--- src/rtl/mem_nic_lsu.sv ---
// Load/store unit routing execute-stage requests to data memory or the NIC by address region.
// Define NIC_POLL_EN to serialise NIC stores behind a status-poll loop with timeout.
module mem_nic_lsu #(
  parameter int DATA_WIDTH     = 64,
  parameter int ADDR_WIDTH     = 16,
  parameter int NIC_ADDR_WIDTH = 2,
  parameter int MEM_LATENCY    = 1,
  parameter int POLL_LIMIT     = 15
) (
  input  logic                      clk,
  input  logic                      reset,
  input  logic                      req_valid,
  output logic                      req_ready,
  input  logic                      req_store,
  input  logic [ADDR_WIDTH-1:0]     req_addr,
  input  logic [DATA_WIDTH-1:0]     req_data,
  input  logic [4:0]                req_rd,
  input  logic [2:0]                req_ppp,
  output logic                      mem_en,
  output logic                      mem_wr_en,
  output logic [31:0]               mem_addr,
  output logic [DATA_WIDTH-1:0]     mem_d_out,
  input  logic [DATA_WIDTH-1:0]     mem_d_in,
  output logic                      nic_en,
  output logic                      nic_wr_en,
  output logic [NIC_ADDR_WIDTH-1:0] nic_addr,
  output logic [DATA_WIDTH-1:0]     nic_d_in,
  input  logic [DATA_WIDTH-1:0]     nic_d_out,
  output logic                      wb_valid,
  output logic [4:0]                wb_rd,
  output logic [2:0]                wb_ppp,
  output logic [DATA_WIDTH-1:0]     wb_data,
  output logic                      nic_timeout,
  output logic                      busy
);

  typedef enum logic [2:0] {IDLE, NIC_RD, POLL_RD, POLL_CHK, NIC_WR} state_t;

  state_t                 state, state_next;
  logic [MEM_LATENCY-1:0] sr_valid;
  logic [7:0]             sr_tag [MEM_LATENCY];
  logic [7:0]             nic_tag;
  logic                   nic_region;
  logic                   load_busy;
  logic                   accept;

  assign nic_region = (req_addr[ADDR_WIDTH-1 -: 2] == 2'b11);
  assign load_busy  = |sr_valid;
  // NIC requests wait for the load pipe to drain so the two writeback sources never coincide.
  assign req_ready  = (state == IDLE) && !(nic_region && load_busy);
  assign accept     = req_valid && req_ready;
  assign busy       = (state != IDLE) || load_busy;

`ifdef NIC_POLL_EN
  localparam int POLL_CW = $clog2(POLL_LIMIT + 1);
  logic [NIC_ADDR_WIDTH-1:0] hold_addr;
  logic [DATA_WIDTH-1:0]     hold_data;
  logic [POLL_CW-1:0]        poll_cnt;

  always_ff @(posedge clk or posedge reset) begin
    if (reset) begin
      hold_addr <= '0;
      hold_data <= '0;
      poll_cnt  <= '0;
    end else if (accept && nic_region && req_store) begin
      hold_addr <= req_addr[NIC_ADDR_WIDTH-1:0];
      hold_data <= req_data;
      poll_cnt  <= '0;
    end else if (state == POLL_CHK && nic_d_out[0] && poll_cnt != POLL_CW'(POLL_LIMIT)) begin
      poll_cnt <= poll_cnt + 1'b1;
    end
  end
`endif

  always_comb begin
    state_next  = state;
    mem_en      = 1'b0;
    mem_wr_en   = 1'b0;
    mem_addr    = '0;
    mem_d_out   = '0;
    nic_en      = 1'b0;
    nic_wr_en   = 1'b0;
    nic_addr    = '0;
    nic_d_in    = '0;
    nic_timeout = 1'b0;
    case (state)
      IDLE: begin
        if (accept) begin
          if (!nic_region) begin
            mem_en   = 1'b1;
            mem_addr = 32'(req_addr);
            if (req_store) begin
              mem_wr_en = 1'b1;
              mem_d_out = req_data;
            end
          end else if (!req_store) begin
            nic_en     = 1'b1;
            nic_addr   = req_addr[NIC_ADDR_WIDTH-1:0];
            state_next = NIC_RD;
          end else begin
`ifdef NIC_POLL_EN
            state_next = POLL_RD;
`else
            nic_en    = 1'b1;
            nic_wr_en = 1'b1;
            nic_addr  = req_addr[NIC_ADDR_WIDTH-1:0];
            nic_d_in  = req_data;
`endif
          end
        end
      end
      NIC_RD: state_next = IDLE;
`ifdef NIC_POLL_EN
      POLL_RD: begin
        nic_en     = 1'b1;
        nic_addr   = '1;
        state_next = POLL_CHK;
      end
      POLL_CHK: begin
        if (!nic_d_out[0]) begin
          state_next = NIC_WR;
        end else if (poll_cnt == POLL_CW'(POLL_LIMIT)) begin
          nic_timeout = 1'b1;
          state_next  = IDLE;
        end else begin
          state_next = POLL_RD;
        end
      end
      NIC_WR: begin
        nic_en     = 1'b1;
        nic_wr_en  = 1'b1;
        nic_addr   = hold_addr;
        nic_d_in   = hold_data;
        state_next = IDLE;
      end
`endif
      default: state_next = IDLE;
    endcase
  end

  always_ff @(posedge clk or posedge reset) begin
    if (reset) begin
      state    <= IDLE;
      sr_valid <= '0;
      for (int unsigned i = 0; i < MEM_LATENCY; i++) sr_tag[i] <= '0;
      nic_tag  <= '0;
      wb_valid <= 1'b0;
      wb_rd    <= '0;
      wb_ppp   <= '0;
      wb_data  <= '0;
    end else begin
      state       <= state_next;
      sr_valid[0] <= accept && !nic_region && !req_store;
      sr_tag[0]   <= {req_rd, req_ppp};
      for (int unsigned i = 1; i < MEM_LATENCY; i++) begin
        sr_valid[i] <= sr_valid[i-1];
        sr_tag[i]   <= sr_tag[i-1];
      end
      if (accept && nic_region && !req_store) nic_tag <= {req_rd, req_ppp};
      wb_valid <= sr_valid[MEM_LATENCY-1] || (state == NIC_RD);
      if (sr_valid[MEM_LATENCY-1]) begin
        {wb_rd, wb_ppp} <= sr_tag[MEM_LATENCY-1];
        wb_data         <= mem_d_in;
      end else if (state == NIC_RD) begin
        {wb_rd, wb_ppp} <= nic_tag;
        wb_data         <= nic_d_out;
      end
    end
  end

endmodule
--- config.mk ---
export PLATFORM = ihp-sg13g2
export DESIGN_NAME = mem_nic_lsu
export DESIGN_NICKNAME = d
export VERILOG_FILES = /design/src/rtl/mem_nic_lsu.sv
export SDC_FILE = /design/constraint.sdc
export NUM_CORES = 1
export LEC_CHECK = 0
export BUFFER_PORTS_ARGS = -buffer_cell sg13g2_buf_2
export CAP_MARGIN = 20
export CORE_ASPECT_RATIO = 1.75
export CORE_MARGIN = 22
export CORE_UTILIZATION = 46
export DETAILED_ROUTE_END_ITERATION = 10
export GPL_TIMING_DRIVEN = 0
export PLACE_DENSITY = 0.95
export SLEW_MARGIN = 5
export SYNTH_ARGS = -nofsm -noshare
export SYNTH_HDL_FRONTEND = slang
export SYNTH_SLANG_ARGS = --single-unit
--- constraint.sdc ---
create_clock -name clk -period 6 [get_ports clk]
set_input_delay 0.6 -clock clk [delete_from_list [all_inputs] [get_ports clk]]
set_output_delay 0.6 -clock clk [all_outputs]
set_load 0.005 [all_outputs]
--- ihp-sg13g2_excerpts/config.mk ---
# Some lines of ihp-sg13g2/config.mk
# A value set with ?= is a default, which the design's own settings replace.
export DONT_USE_CELLS += \
sg13g2_lgcp_1 \
sg13g2_sighold \
sg13g2_slgcp_1 \
sg13g2_dfrbp_2
export IO_PLACER_V ?= Metal2
export IO_PLACER_H ?= Metal3
export MIN_ROUTING_LAYER    ?= Metal2
export MAX_ROUTING_LAYER    ?= Metal5
--- ihp-sg13g2_excerpts/tech.lef ---
# Some lines of ihp-sg13g2/lef/sg13g2_tech.lef
LAYER Metal2
  TYPE ROUTING ;
  DIRECTION VERTICAL ;
  PITCH 0.48 ;
  WIDTH 0.20 ;
END Metal2
LAYER Metal3
  TYPE ROUTING ;
  DIRECTION HORIZONTAL ;
  PITCH 0.42 ;
  WIDTH 0.20 ;
END Metal3
LAYER Metal4
  TYPE ROUTING ;
  DIRECTION VERTICAL ;
  PITCH 0.48 ;
  WIDTH 0.20 ;
END Metal4
LAYER Metal5
  TYPE ROUTING ;
  DIRECTION HORIZONTAL ;
  PITCH 0.42 ;
  WIDTH 0.20 ;
END Metal5
# Some lines of ihp-sg13g2/lef/sg13g2_stdcell.lef
SITE CoreSite
  CLASS CORE ;
  SIZE 0.48 BY 3.78 ;
END CoreSite
--- ihp-sg13g2_excerpts/setRC.tcl ---
# Some lines of ihp-sg13g2/setRC.tcl
# Resistance in kohm and capacitance in pF, per um of wire. Final timing uses extracted values instead.
set_layer_rc -layer Metal2 -resistance 2.53519E-03 -capacitance 1.69121E-04
set_layer_rc -layer Metal3 -resistance 1.54329E-03 -capacitance 1.82832E-04
set_layer_rc -layer Metal4 -resistance 6.31424E-04 -capacitance 1.66454E-04
set_layer_rc -layer Metal5 -resistance 6.84051E-04 -capacitance 8.57431E-05
set_wire_rc -signal -resistance 2.07259E-03 -capacitance 1.73072E-04
set_wire_rc -clock -resistance 2.48603E-03 -capacitance 1.44812E-04
--- ihp-sg13g2_excerpts/cells.lib ---
/* Excerpt of the cell library that the flow read, with its values unchanged. It holds, for a
   selection of cell families, the type with the most instances after synthesis of the first run.
   Some cells of the worst setup path after synthesis of the first run are included. Some of that
   path's arcs have their delay table, in full. Everything else is left out. */
/* ihp-sg13g2/lib/sg13g2_stdcell_typ_1p20V_25C.lib */
library (sg13g2_stdcell_typ_1p20V_25C) {
  delay_model : table_lookup;
  capacitive_load_unit (1,pf);
  leakage_power_unit : "1pW";
  time_unit : "1ns";
  voltage_unit : "1V";
  nom_temperature : 25;
  nom_voltage : 1.2;
  operating_conditions (sg13g2_stdcell_typ_1p20V_25C) {
    process : 1;
    temperature : 25;
    voltage : 1.2;
  }
  lu_table_template (TIMING_DELAY_7x7ds1) {
    variable_1 : input_net_transition;
    variable_2 : total_output_net_capacitance;
  }
  cell (sg13g2_a21oi_1) {
    area : 9.072;
    cell_leakage_power : 114.477;
    pin (Y) {
      direction : "output";
      function : "!((A1*A2)+B1)";
      max_capacitance : 0.3;
    }
    pin (A1) {
      direction : "input";
      capacitance : 0.00301392;
      rise_capacitance : 0.00298592;
      fall_capacitance : 0.00304192;
    }
    pin (A2) {
      direction : "input";
      capacitance : 0.00304949;
      rise_capacitance : 0.00309582;
      fall_capacitance : 0.00300316;
    }
    pin (B1) {
      direction : "input";
      capacitance : 0.00287829;
      rise_capacitance : 0.0029488;
      fall_capacitance : 0.00280779;
    }
  }
  cell (sg13g2_and2_1) {
    area : 9.072;
    cell_leakage_power : 137.61;
    pin (X) {
      direction : "output";
      function : "(A*B)";
      max_capacitance : 0.3;
    }
    pin (A) {
      direction : "input";
      capacitance : 0.00254256;
      rise_capacitance : 0.00254437;
      fall_capacitance : 0.00254074;
    }
    pin (B) {
      direction : "input";
      capacitance : 0.00253612;
      rise_capacitance : 0.0025895;
      fall_capacitance : 0.00248274;
    }
  }
  cell (sg13g2_and4_1) {
    area : 14.5152;
    pin (X) {
      direction : "output";
      function : "(A*B*C*D)";
      max_capacitance : 0.3;
      timing () {
        related_pin : "D";
        timing_sense : positive_unate;
        timing_type : combinational;
        cell_rise (TIMING_DELAY_7x7ds1) {
          index_1 ("0.0186, 0.0966, 0.174, 0.3294, 0.6408, 1.263, 2.5074");
          index_2 ("0.001, 0.0234, 0.039, 0.0648, 0.108, 0.18, 0.3");
          values ( \
            "0.139669, 0.222515, 0.268042, 0.340424, 0.460277, 0.659686, 0.992166", \
            "0.167619, 0.250848, 0.296248, 0.368772, 0.488779, 0.688332, 1.02136", \
            "0.188147, 0.272422, 0.317811, 0.390374, 0.51056, 0.710065, 1.04319", \
            "0.219707, 0.306693, 0.352879, 0.425586, 0.545731, 0.74549, 1.07782", \
            "0.266848, 0.358678, 0.406037, 0.478739, 0.599117, 0.799065, 1.13135", \
            "0.328531, 0.433812, 0.482444, 0.556144, 0.67682, 0.876498, 1.209", \
            "0.406744, 0.535035, 0.590055, 0.667628, 0.790693, 0.991839, 1.32368" \
          );
        }
      }
    }
    pin (A) {
      direction : "input";
      capacitance : 0.00236977;
      rise_capacitance : 0.0023564;
      fall_capacitance : 0.00238314;
    }
    pin (B) {
      direction : "input";
      capacitance : 0.00249579;
      rise_capacitance : 0.00253026;
      fall_capacitance : 0.00246131;
    }
    pin (C) {
      direction : "input";
      capacitance : 0.00249119;
      rise_capacitance : 0.00253497;
      fall_capacitance : 0.00244741;
    }
    pin (D) {
      direction : "input";
      capacitance : 0.00249915;
      rise_capacitance : 0.00255237;
      fall_capacitance : 0.00244592;
    }
  }
  cell (sg13g2_buf_16) {
    area : 45.36;
    pin (X) {
      direction : "output";
      function : "A";
      max_capacitance : 4.8;
      timing () {
        related_pin : "A";
        timing_sense : positive_unate;
        timing_type : combinational;
        cell_rise (TIMING_DELAY_7x7ds1) {
          index_1 ("0.0186, 0.0966, 0.174, 0.3294, 0.6408, 1.263, 2.5074");
          index_2 ("0.001, 0.3744, 0.624, 1.0368, 1.728, 2.88, 4.8");
          values ( \
            "0.0559696, 0.129942, 0.174003, 0.246122, 0.366899, 0.567565, 0.901839", \
            "0.09361, 0.168776, 0.212744, 0.284899, 0.405533, 0.606663, 0.940961", \
            "0.118026, 0.195208, 0.238981, 0.311206, 0.431669, 0.632459, 0.966917", \
            "0.153532, 0.234971, 0.278392, 0.350112, 0.470125, 0.670778, 1.00496", \
            "0.20233, 0.294003, 0.336776, 0.408536, 0.527923, 0.72739, 1.06152", \
            "0.267844, 0.375442, 0.419163, 0.490642, 0.60992, 0.808407, 1.14129", \
            "0.357741, 0.487835, 0.534002, 0.609052, 0.728364, 0.926306, 1.25873" \
          );
        }
      }
    }
    pin (A) {
      direction : "input";
      capacitance : 0.0170499;
      rise_capacitance : 0.0173358;
      fall_capacitance : 0.016764;
    }
  }
  cell (sg13g2_buf_8) {
    area : 23.5872;
    pin (X) {
      direction : "output";
      function : "A";
      max_capacitance : 2.4;
      timing () {
        related_pin : "A";
        timing_sense : positive_unate;
        timing_type : combinational;
        cell_rise (TIMING_DELAY_7x7ds1) {
          index_1 ("0.0186, 0.0966, 0.174, 0.3294, 0.6408, 1.263, 2.5074");
          index_2 ("0.001, 0.1872, 0.312, 0.5184, 0.864, 1.44, 2.4");
          values ( \
            "0.0558704, 0.128711, 0.172578, 0.244419, 0.365035, 0.565099, 0.898737", \
            "0.0936785, 0.167695, 0.211413, 0.283443, 0.403843, 0.604508, 0.938082", \
            "0.118276, 0.194256, 0.23788, 0.309986, 0.430223, 0.630608, 0.964049", \
            "0.153844, 0.234287, 0.277558, 0.348997, 0.468887, 0.668695, 1.00243", \
            "0.202884, 0.292883, 0.335451, 0.406911, 0.526009, 0.725633, 1.05896", \
            "0.269509, 0.377137, 0.419155, 0.489546, 0.608051, 0.806617, 1.13888", \
            "0.359444, 0.487487, 0.536873, 0.606497, 0.725066, 0.923544, 1.25452" \
          );
        }
      }
    }
    pin (A) {
      direction : "input";
      capacitance : 0.00856578;
      rise_capacitance : 0.00870885;
      fall_capacitance : 0.00842272;
    }
  }
  cell (sg13g2_dfrbpq_1) {
    area : 48.9888;
    cell_leakage_power : 510.516;
    pin (Q) {
      direction : "output";
      function : "IQ";
      max_capacitance : 0.3;
    }
    pin (CLK) {
      direction : "input";
      capacitance : 0.00276968;
      rise_capacitance : 0.00296935;
      fall_capacitance : 0.00253673;
    }
    pin (D) {
      direction : "input";
      capacitance : 0.00141962;
      rise_capacitance : 0.00140953;
      fall_capacitance : 0.00142972;
    }
    pin (RESET_B) {
      direction : "input";
      capacitance : 0.00508666;
      rise_capacitance : 0.00509659;
      fall_capacitance : 0.00507838;
    }
    ff (IQ,IQN) {
      clear : "RESET_B'";
      clocked_on : "CLK";
      next_state : "D";
    }
  }
}
* After elaboration in Yosys (flattened, before gate mapping)
Cells that the tools add are included.
Storage, ports and cells: logic and storage cells 65, register bits after elaboration 93, output and inout bits 242, bits of input ports 220
Cells by class: equal/unequal tests 5, muxes and demuxes 36, reduce and logical (&&, ||, !) cells 16
Operator list (count):
- 64-bit 2-to-1 mux | 9
- 16-bit 2-to-1 mux | 3
- 3-bit 2-to-1 mux | 6
- 1-bit 2-to-1 mux | 13
- 5-bit 2-to-1 mux | 2
- 1-bit logical AND | 7
- 2-bit 2-to-1 mux | 3
- 2-bit != test, second input constant | 3
- 3-bit by 1-bit equality test with 1-bit output, second input constant | 1
- 1-bit zero test | 3
- 3-bit zero test | 1
- 3-bit AND reduction | 1
- 3-bit nonzero test | 1
- 2-bit equality test, second input constant | 1
- 1-bit logical OR | 2
- 2-bit nonzero test | 1

* Longest topological paths before layout
Gate-level depths: netlist of the first run.
depth in word-level cells 7, gate-level depth with buffers 7, depth with buffers taken out 3

* Worst setup path before layout of the first run
Ideal clock, no wire load.
path type input port to output port, start point in req_addr[15], end point out nic_d_in[0], stages 7, setup slack 4142 ps, data required time 5400 ps, buffers on the path 4, arrival time 1258 ps, path through and2_1 -> buf_8 -> and4_1 -> buf_8 -> buf_16 -> buf_16 -> and2_1
Between the ends: cells in the longest elaborated chain, start to end 7, elaborated cells on any way between the ends 8, classes of those cells 1 x eq/ne; 3 x mux; 4 x reduce/logical
Ends and longest elaborated chain:
- from (decl) | RTL line 15 | input logic [ADDR_WIDTH-1:0] req_addr,
- 2-bit equality test (*) | RTL line 47 | assign nic_region = (req_addr[ADDR_WIDTH-1 -: 2] == 2'b11);
- 1-bit logical AND | RTL line 50 | assign req_ready = (state == IDLE) && !(nic_region && load_busy);
- 1-bit zero test | RTL line 50
- 1-bit logical AND | RTL line 50
- 1-bit logical AND | RTL line 51 | assign accept = req_valid && req_ready;
- 64-bit 2-to-1 mux (*) | RTL line 88 | if (accept) begin
- 64-bit 2-to-1 mux (*) | RTL line 86 | case (state)
- to (decl) | RTL line 27 | output logic [DATA_WIDTH-1:0] nic_d_in,
Mark *: on every way between the ends. The rest lies on a longest branch, timed or not.

* Final worst setup path of the first run
start point in req_addr[14], end point out nic_d_in[60]
The elaborated chain is that of the path after synthesis.

* Cells and area after synthesis of the first run, for the excerpt's cell types
Instances and area:
- and2_1 | count 148, area of all instances 1342.7 um^2
- dfrbpq_1 | count 91, area of all instances 4458.0 um^2
- a21oi_1 | count 73, area of all instances 662.3 um^2
- buf_8 | count 12, area of all instances 283.0 um^2
- buf_16 | count 6, area of all instances 272.2 um^2
- and4_1 | count 1, area of all instances 14.5 um^2
- other types (13) | count 285, area of all instances 2464.0 um^2
- all cells | count 616, area of all instances 9496.6 um^2

* Worst setup path after synthesis of the first run, arc by arc
Ideal clock, no wire load.
Start of the path: path type input port to output port, input arrival 0.6000 ns
Arcs:
- and2_1 | pins B -> X, transitions rise -> rise, slew at the input 0.0000 ns, fanout 1, load 0.0087 pF, arc delay 0.0871 ns, output arrival 0.6871 ns
- buf_8 | pins A -> X, transitions rise -> rise, slew at the input 0.0482 ns, fanout 6, load 0.0228 pF, arc delay 0.0788 ns, output arrival 0.7659 ns
- and4_1 | pins D -> X, transitions rise -> rise, slew at the input 0.0262 ns, fanout 1, load 0.0087 pF, arc delay 0.1709 ns, output arrival 0.9368 ns
- buf_8 | pins A -> X, transitions rise -> rise, slew at the input 0.0607 ns, fanout 2, load 0.0260 pF, arc delay 0.0862 ns, output arrival 1.0230 ns
- buf_16 | pins A -> X, transitions rise -> rise, slew at the input 0.0283 ns, fanout 10, load 0.0996 pF, arc delay 0.0802 ns, output arrival 1.1032 ns
- buf_16 | pins A -> X, transitions rise -> rise, slew at the input 0.0388 ns, fanout 10, load 0.0259 pF, arc delay 0.0707 ns, output arrival 1.1739 ns
- and2_1 | pins B -> X, transitions rise -> rise, slew at the input 0.0214 ns, fanout 1, load 0.0050 pF, arc delay 0.0843 ns, output arrival 1.2582 ns
At the end point: arrival time 1.2582 ns, data required time 5.4000 ns, setup slack 4.1418 ns

==> results of run 1 <==
-- state kept, by name, indices dropped and copies added, names as in the netlist --
signal,count
wb_valid,1
sr_tag,8
wb_ppp,3
load_busy,1
nic_tag,8
wb_rd,5
state,1
wb_data,64
-- routing by layer --
| layer | part of all wire (%) | up-vias | routed length [um] |
|---|---|---|---|
| Metal5 | 0.33 | - | 137 |
| Metal4 | 8.3 | 12 | 3470 |
| Metal3 | 47 | 466 | 19600 |
| Metal2 | 44 | 3207 | 18500 |
| Metal1 | - | 3126 | - |
-- cell type report --
cell class,count,area [sq um]
flip-flops and latches,91,4460
repair buffers,509,4500
tie cells,17,123
clock buffers,17,749
plain buffers,68,938
multi-input cells,451,4070
fillers,871,5610
inverters,5,27.2
clock inverters,5,27.2
-- where the power goes --
group / switching [uW] / internal, uW
sequential: 33.5 / 944
clock: 191 / 401
combinational: 168 / 182
-- worst max-delay path by stage --
stage | startpoint | end | slack [ns] | depth (start not counted)
2_1_floorplan | reset | load_busy | 3.62 | 1
3_3_place_gp | reset | sr_tag[7] | 3.04 | 2
3_5_place_dp | req_addr[14] | nic_d_in[60] | 3.20 | 11
4_1_cts | req_addr[14] | nic_d_in[57] | 3.18 | 11
5_1_grt | req_addr[14] | nic_d_in[57] | 3.11 | 11
6_report | req_addr[14] | nic_d_in[60] | 3.22 | 11
-- critical path: cells and delay by family --
| family | cells | cell delay, ns |
|---|---|---|
| AND/OR/NAND/NOR | 3 | 0.44 |
| buffers and inverters | 8 | 1.14 |
-- synthesized netlist by cell type --
| library cell | number | share of area, % |
|---|---|---|
| inv_1 | 5 | 0.29 |
| o21ai_1 | 72 | 6.9 |
| a21oi_1 | 73 | 7.0 |
| tielo | 1 | 0.076 |
| nor4_2 | 1 | 0.23 |
| buf_8 | 12 | 3.0 |
| and2_1 | 148 | 14 |
| buf_2 | 11 | 1.1 |
| nand2_1 | 72 | 5.5 |
| and3_1 | 1 | 0.13 |
| buf_1 | 39 | 3.0 |
| and4_1 | 1 | 0.15 |
| mux2_1 | 8 | 1.5 |
| buf_16 | 6 | 2.9 |
| nor2b_1 | 72 | 6.9 |
| nor3_2 | 1 | 0.17 |
| nand4_1 | 1 | 0.11 |
| dfrbpq_1 | 91 | 47 |
| nor2_2 | 1 | 0.11 |
-- through the flow --
stage                     worst slack [ns]  util [%]
after global placement                3.04      66.5
final                                 3.22      72.6
after floorplan                       3.62         -
after global routing                  3.11      72.6
after detailed placement              3.20      68.8
after CTS                             3.18      72.6
-- cells by family after synthesis --
kind of cell / share of synthesized area, %
other cells: 0.0764
buf+inv: 10.2
mux: 1.53
flops: 46.9
simple gates: 27.4
compound gates: 13.9
==> summary.md, run 1 <==
| Metric | Value |
|---|---|
| Outcome | `complete, but fails checks` |
| Violated checks | `fanout limit` |
| Synthesized flop and latch total | `91` |
| Die area | `35700 sq um` |
| Worst vdd ir | `2180 uV` |
| Buffers on Ports | `444` |
| Initial antenna violation count | `0` |
| Setup CP Type | `in2out` |
| Clock-pin slew on the worst setup and hold paths | `0.03 ns` |
| Clock Root Buffer | `buf_8` |
| Well-tap cell count | `0` |
| Worst rel slew slack | `82.0%` |
| Global-route Metal3 utilization | `24.4%` |
| Sum of negative setup slack | `0 ns` |
| Area growth syn-to-layout | `56.8%` |
| Power Total | `1920 uW` |
| Max_cap viols | `0` |
| Via count | `6811` |
| Antenna Cells | `0` |
| Highest-count cells in the layout ignoring fill and taps | `455 x buf_2, 148 x and2_1, 104 x buf_1` |
| Largest net degree at the start of global routing | `17` |
| Vias/cell | `5.86` |
| Final period utilization | `46.4%` |
| Cells after DPL | `1141` |
| DP Area | `14100 sq um` |
| Crit Path Max Fanout | `8` |
| Max-fanout violation count | `1` |
| CP max stage cell | `buf_1` |
| Final Instance Area | `14900 sq um` |
| Crit-path max cell delay | `0.36 ns` |
| Unrepaired setup endpoints after global routing | `no` |
| Syn avg cell area | `15.4 sq um` |
| Core ar. | `20500 sq um` |
| Crit start category | `input port` |
| Library cells used by synthesis | `19` |
| Post-route insts no fill | `1163` |
| Slew Viols, Final | `0` |
| Required @ worst endpoint | `5.40 ns` |
| DRC Markers | `0` |
| Final Skew | `0.00557 ns` |
| Hold WC Path Type | `reg2reg` |
| Crit end category | `output pin` |
| Fin crit period | `2.78 ns` |
| IO Count | `462` |
| Final hold slack | `0.266 ns` |
| FF-to-FF setup slack | `4.37 ns` |
| WHS Endpoint | `wb_rd[1]` |
| GR Util Metal2 | `37.5%` |
| Detailed placement HPWL | `34100 um` |
| Worst-Margin Slew | `0.450 ns` |
| Row count | `50` |
| Hold depth | `2` |
| Leak Pwr | `0.503 uW` |
| CTS buffer count | `17` |
| Post-CTS Hold Fix Bufs | `0` |
| Drt first pass iters | `5` |
| Clk sinks | `91` |
| R2R cell count | `9` |
| Total gr overflow | `0` |
| Avg WL per Cell | `35.9 um` |
| Cell count after synthesis | `616` |
| Setup bufs post-CTS | `0` |
| CTS resizes | `0` |
| Fmax | `359 MHz` |
| Placer Congestion | `0.697` |
| Vias in the first global route | `6490` |
| Power Dens Cells | `129 nW/um^2` |
| Initial core utilization | `46.3%` |
| Endpoints failing setup | `0` |
| Gr busiest metal | `Metal2` |
| Critical path, cell by cell | `buf_2, and2_1, buf_8, and4_1, buf_8, buf_16, buf_1, buf_16, buf_1, and2_1, buf_2` |
| R2R Path Start | `state[0]` |
| Die W | `153 um` |
| Routed wire length | `41700 um` |
| Hold Fails Final Rpt | `0` |
| Worst reg2reg endpoint | `wb_data[38]` |
| Post-synthesis sequential area ratio | `46.9%` |
| Global-route wire length before repair | `57300 um` |
| Share of cells above drive strength 1 | `42.4%` |
| Synthesis warning total | `1` |
| Hold Crit Start | `sr_tag[4]` |
| Tot GR Track Use | `15.5%` |
| CP arrival | `2.18 ns` |
| Most common cell after layout, fill and taps aside | `buf_2` |
| CTS tree | `done` |
| CTS Buffer Depth | `2` |
| H-tree depth | `4` |
| Final #Nets | `1380` |
| Clock latency on the worst-skew pair | `0.30 ns` |
| Metal4 Use GR | `1.97%` |
| Die height | `234 um` |
| 1st-iter DRT viols | `573` |
| Antenna-violating nets left | `0` |
| Mapped cell area | `9500 sq um` |
(Power assumes the default switching activity.)
==> run 2: changes to the inputs <==
- ABC_AREA: not set -> 1
- CORE_UTILIZATION: 46 -> 42
- PLACE_DENSITY: 0.95 -> 0.91
- clock period: 6 -> 2.57 ns (I/O delays scaled with it)
==> run 2 against run 1 <==
  * The flow still finishes with violations (fanout limit)
  * Count of clock-buffer cells in the layout unchanged
  * Worst setup slack lost 2.9 ns
  * Combinational power is 100% higher
  * Worst hold slack got worse by 0.22 ns
  * Die area grew 6.9%
  * First-iteration DRC count decreased by 23%
  * Clock skew rose by 0.0048 ns
  * Final cell count up 6.3%
  * Global-route usage is 1.6 points lower
  * Sequential cell count did not move
==> summary.md, run 2 <==
| Metric | Value |
|---|---|
| Power Total | `4370 uW` |
| GR Util Metal2 | `34.6%` |
| DP Worst Slack | `0.386 ns` |
| Hold WC Path Type | `in2reg` |
| Crit Path Max Fanout | `8` |
| Final Skew | `0.0104 ns` |
| Biggest register | `wb_data` |
| Post-CTS Hold Fix Bufs | `0` |
| Post-synth top cells | `228 x nand2_1, 91 x dfrbpq_1, 78 x inv_1` |
| Vias in the first global route | `6305` |
| Clock-pin slew on the worst setup and hold paths | `0.03 ns` |
| Yosys top cell area share | `47.1%` |
| Die W | `157 um` |
| Final hold slack | `0.0468 ns` |
| Max-fanout violation count | `1` |
| Row count | `52` |
| R2R Path Start | `state[0]` |
| Global-route wire length before repair | `54400 um` |
| Die area | `38200 sq um` |
| Power Dens Cells | `295 nW/um^2` |
| Unrepaired setup endpoints after global routing | `no` |
| Worst-Margin Slew | `0.268 ns` |
| Max_cap viols | `0` |
| Fmax | `446 MHz` |
| Slew Viols, Final | `0` |
| Count leader, synth | `nand2_1` |
| Worst vdd ir | `12200 uV` |
| CP arrival | `1.98 ns` |
| CTS buffer count | `17` |
| DP Area | `14000 sq um` |
| Worst rel slew slack | `89.3%` |
| Most common cell after layout, fill and taps aside | `buf_2` |
| Synthesized flop and latch total | `91` |
| Tot GR Track Use | `13.9%` |
| Clk sinks | `91` |
| Clock latency on the worst-skew pair | `0.30 ns` |
| Total gr overflow | `0` |
| Routed wire length | `39800 um` |
| WHS Endpoint | `sr_tag[2]` |
| Synth area leader | `dfrbpq_1` |
| Biggest regs | `wb_data x64, nic_tag x8, sr_tag x8` |
| Sequential Area | `4460 sq um` |
| Initial antenna violation count | `0` |
| Die height | `243 um` |
| Crit start category | `flip-flop` |
| 1st-iter DRT viols | `439` |
| Synthesis warning total | `1` |
| Core ar. | `22300 sq um` |
| DRC Markers | `0` |
| Violated checks | `fanout limit` |
| CTS Buffer Depth | `2` |
| Slack of the critical path | `0.329 ns` |
| Initial core utilization | `42.5%` |
| Mapped cell area | `9460 sq um` |
| Share of cells above drive strength 1 | `44.3%` |
| Most used DFF post-synth | `dfrbpq_1` |
| Leak Pwr | `0.594 uW` |
| Via count | `6598` |
| Sum of negative setup slack | `0 ns` |
| Area of the multi-input gates | `3810 sq um` |
| Library cells used by synthesis | `21` |
| Crit end category | `output pin` |
| Synth top area cells | `dfrbpq_1 47%, nand2_1 17%, nor2_2 7.1%` |
| Final Instance Area | `14800 sq um` |
| Drt first pass iters | `4` |
| Hold Crit Start | `req_ppp[2]` |
| Setup CP Type | `reg2out` |
| Antenna-violating nets left | `0` |
| Hold depth | `1` |
| Cell count after synthesis | `696` |
| Worst reg2reg endpoint | `wb_rd[3]` |
| Clock Root Buffer | `buf_8` |
| Vias/cell | `5.34` |
| H-tree depth | `4` |
| Syn avg cell area | `13.6 sq um` |
| Detailed placement HPWL | `34300 um` |
| IO Count | `462` |
| FILL cells | `1100` |
| Highest-count cells in the layout ignoring fill and taps | `450 x buf_2, 228 x nand2_1, 97 x buf_1` |
| Antenna Cells | `0` |
| Outcome | `complete, but fails checks` |
| Endpoints failing setup | `0` |
| Buffers on Ports | `444` |
| Gr busiest metal | `Metal2` |
| Required @ worst endpoint | `2.31 ns` |
| Global-route Metal3 utilization | `21.1%` |
| Final #Nets | `1453` |
| Well-tap cell count | `0` |
| CTS tree | `done` |
| Area growth syn-to-layout | `56.5%` |
| Post-synthesis sequential area ratio | `47.1%` |
| Fin crit period | `2.24 ns` |
| Final period utilization | `87.2%` |
| Largest net degree at the start of global routing | `17` |
| Metal4 Use GR | `1.48%` |
| Max reg flops | `64` |
| R2R cell count | `9` |
| Placer Congestion | `0.733` |
| Hold Fails Final Rpt | `0` |
| Avg WL per Cell | `32.2 um` |
| FF-to-FF setup slack | `0.98 ns` |
run 2: layout make-up:
cell class,count,share of cell area (%)
plain buffers,59,5.01
clock buffers,17,5.06
clock inverters,5,0.184
inverters,80,3.04
multi-input cells,465,25.7
flip-flops and latches,91,30.1
tie cells,17,0.833
repair buffers,502,30.1
run 2: what timing repair did:
item	CTS	global route
setup buffers	0	0
gates resized for setup	0	1
endpoints found under the setup margin	0	44
run 2: how the worst max path moves through the flow:
stage / startpoint / endpoint / slack [ns]
6_report: state[0] / nic_d_in[52] / 0.33
5_1_grt: state[0] / nic_d_in[36] / 0.13
4_1_cts: state[0] / nic_d_in[36] / 0.12
3_5_place_dp: req_addr[15] / nic_d_in[36] / 0.39
3_3_place_gp: reset / sr_tag[7] / -0.08
2_1_floorplan: reset / load_busy / 0.53
run 2: per-stage QoR:
stage          cells  utilization, %
6_report        1236            66.5
5_1_grt         1236            66.5
4_1_cts         1236            66.5
3_5_place_dp    1214            63.0
3_3_place_gp    1156            61.1
2_1_floorplan    712               -
run 2: cell families after synthesis:
group	synth area share (%)
other	0.0767
buffers and inverters	12.6
flip-flops	47.1
AO/OA/AOI/OAI	0.517
AND/OR/NAND/NOR	39.7
run 2: report_power, final:
part | switching [uW] | internal (uW) | total, uW
Combinational | 362 | 349 | 711
Clock | 438 | 937 | 1380
Sequential | 77.1 | 2210 | 2280
run 2: metal layers:
layer / wire [um] / up-vias / part of all wire (%)
Metal1: - / 3224 / -
Metal2: 18800 / 3030 / 47
Metal3: 18100 / 338 / 45
Metal4: 2790 / 6 / 7.0
Metal5: 36 / - / 0.091
run 2: critical path, stage by stage (launching register included):
cell,delay [ns]
dfrbpq_1,0.20
nor2_1,0.11
buf_8,0.10
buf_1,0.21
nand2_2,0.15
nor2_2,0.15
inv_8,0.04
buf_2,0.21
buf_16,0.13
buf_1,0.20
nor2_2,0.08
buf_2,0.09
==> run 3: changes to the inputs <==
- CELL_PAD_IN_SITES_DETAIL_PLACEMENT: not set -> 0
- CELL_PAD_IN_SITES_GLOBAL_PLACEMENT: not set -> 1
- CORE_UTILIZATION: 42 -> 29
==> run 3 against run 2 <==
  * The flow still finishes with violations (fanout limit)
  * First-iteration DRC count is 19% lower
  * Count of clock-buffer cells in the layout stayed put
  * Design area hardly changed
  * Critical path depth stayed put
  * Global-route usage is 4.1 points lower
  * Sequential share of layout area hardly changed
  * Register-to-register slack better by 0.05 ns
  * Highest routed layer is now Metal4
  * Non-clock buffer count is 1 higher
  * Total power is 0.38% lower
  * Clock skew is 0.0019 ns lower
==> summary.md, run 3 (same netlist as run 2, synthesis figures left out) <==
| Metric | Value |
|---|---|
| Via count | `6165` |
| Leak Pwr | `1.20 uW` |
| Sum of negative setup slack | `0 ns` |
| DP Worst Slack | `0.209 ns` |
| Most common cell after layout, fill and taps aside | `buf_2` |
| Hold WC Path Type | `in2reg` |
| IO Count | `462` |
| Biggest regs | `wb_data x64, nic_tag x8, sr_tag x8` |
| Critical path, cell by cell | `nor2_1, buf_8, buf_1, nand2_2, nor2_2, inv_8, buf_2, buf_16, buf_1, nor2_2, buf_2` |
| Antenna-violating nets left | `0` |
| Vias in the first global route | `6299` |
| Worst-Margin Slew | `0.279 ns` |
| Biggest register | `wb_data` |
| Setup CP Type | `reg2out` |
| Antenna Cells | `0` |
| CTS Buffer Depth | `2` |
| Endpoints failing setup | `0` |
| Unrepaired setup endpoints after global routing | `no` |
| CP max stage cell | `buf_2` |
| DRC Markers | `0` |
| Global-route wire length before repair | `52400 um` |
| H-tree depth | `4` |
| Die area | `51100 sq um` |
| Largest net degree at the start of global routing | `17` |
| Core ar. | `32500 sq um` |
| Share of cells above drive strength 1 | `44.3%` |
| Crit start category | `flip-flop` |
| Die height | `283 um` |
| Highest-count cells in the layout ignoring fill and taps | `450 x buf_2, 228 x nand2_1, 98 x buf_1` |
| Buffers on Ports | `444` |
| Crit-path max cell delay | `0.22 ns` |
| Clock-pin slew on the worst setup and hold paths | `0.03 ns` |
| Max-fanout violation count | `1` |
| Slack of the critical path | `0.284 ns` |
| Violated checks | `fanout limit` |
| Initial antenna violation count | `0` |
| Hold Fails Final Rpt | `0` |
| Cells after DPL | `1215` |
| Final hold slack | `0.0463 ns` |
| Well-tap cell count | `0` |
| Placer Congestion | `0.671` |
| FILL cells | `2031` |
| Die W | `181 um` |
| Final #Nets | `1454` |
| CTS buffer count | `17` |
| Routed wire length | `37600 um` |
| CTS tree | `done` |
| Worst vdd ir | `11000 uV` |
| Vias/cell | `4.98` |
| Outcome | `complete, but fails checks` |
| CP arrival | `2.03 ns` |
| Clock latency on the worst-skew pair | `0.31 ns` |
| 1st-iter DRT viols | `354` |
| Row count | `63` |
| Avg WL per Cell | `30.4 um` |
| Power Dens Cells | `294 nW/um^2` |
| Tot GR Track Use | `9.76%` |
| Detailed placement HPWL | `33200 um` |
| Initial core utilization | `29.2%` |
| Required @ worst endpoint | `2.31 ns` |
| Fin crit period | `2.29 ns` |
| Worst rel slew slack | `88.9%` |
| Clk sinks | `91` |
| Final period utilization | `89.0%` |
| Final Skew | `0.00852 ns` |
| Max reg flops | `64` |
| Max_cap viols | `0` |
| Slew Viols, Final | `0` |
| Crit Path Max Fanout | `8` |
| Drt first pass iters | `5` |
| Clock Root Buffer | `buf_8` |
| Power Total | `4350 uW` |
| Post-route insts no fill | `1237` |
| Total gr overflow | `0` |
| Area growth syn-to-layout | `56.5%` |
| Crit end category | `output pin` |
| Fmax | `437 MHz` |
run 3: routing by layer:
| layer | vias up | global-route usage, % | wire [um] |
|---|---|---|---|
| Metal1 | 3233 | - | - |
| Metal5 | - | 0 | 0 |
| Metal2 | 2819 | 23.5 | 18300 |
| Metal4 | 0 | 0.150 | 1070 |
| Metal3 | 113 | 16.2 | 18300 |
run 3: per-stage QoR:
step | area [sq um] | utilization (%)
after global routing | 14800 | 45.6
after detailed placement | 14000 | 43.2
after global placement | 13600 | 41.9
after floorplan | 9580 | -
final | 14800 | 45.6
after CTS | 14800 | 45.6
run 3: worst paths after layout:
kind                            depth (start not counted)  slack, ns       start           to
max in group asynchronous                               5       1.65       reset  wb_data[21]
worst max-delay path                                   11       0.28    state[0]  nic_d_in[5]
worst min register to register                          2       0.29  nic_tag[2]   nic_tag[2]
min in group asynchronous                               4       0.56       reset    wb_ppp[2]
worst min-delay path                                    1       0.05   req_rd[0]    sr_tag[3]
worst max register to register                          9       1.03    state[0]     wb_rd[3]
run 3: repair_timing:
| item | 4_1_cts | 5_1_grt |
|---|---|---|
| setup buffers | 0 | 0 |
| hold endpoints to repair | 0 | 0 |
| setup endpoints to repair | 0 | 48 |
| hold buffers | 0 | 0 |
| resized for setup | 0 | 1 |
run 3: final cells by class:
cell class                 instances  area, sq um  area share (%)
buffer                            59          742            5.01
clock buffer                      17          749            5.06
clock inverter                     5         27.2           0.184
inverter                          80          450            3.04
multi-input combinational        465         3810            25.7
sequential                        91         4460            30.1
tie                               17          123           0.833
timing repair buffer             503         4460            30.1
run 3: critical path: cells and delay by family (launching register included):
kind | cells | cell delay [ns]
buffers and inverters | 7 | 1.00
AND/OR/NAND/NOR | 4 | 0.54
flip-flops | 1 | 0.19
run 3: power breakdown:
group          switching, uW  internal, uW
sequential              70.9          2210
combinational            339           349
clock                    449           938
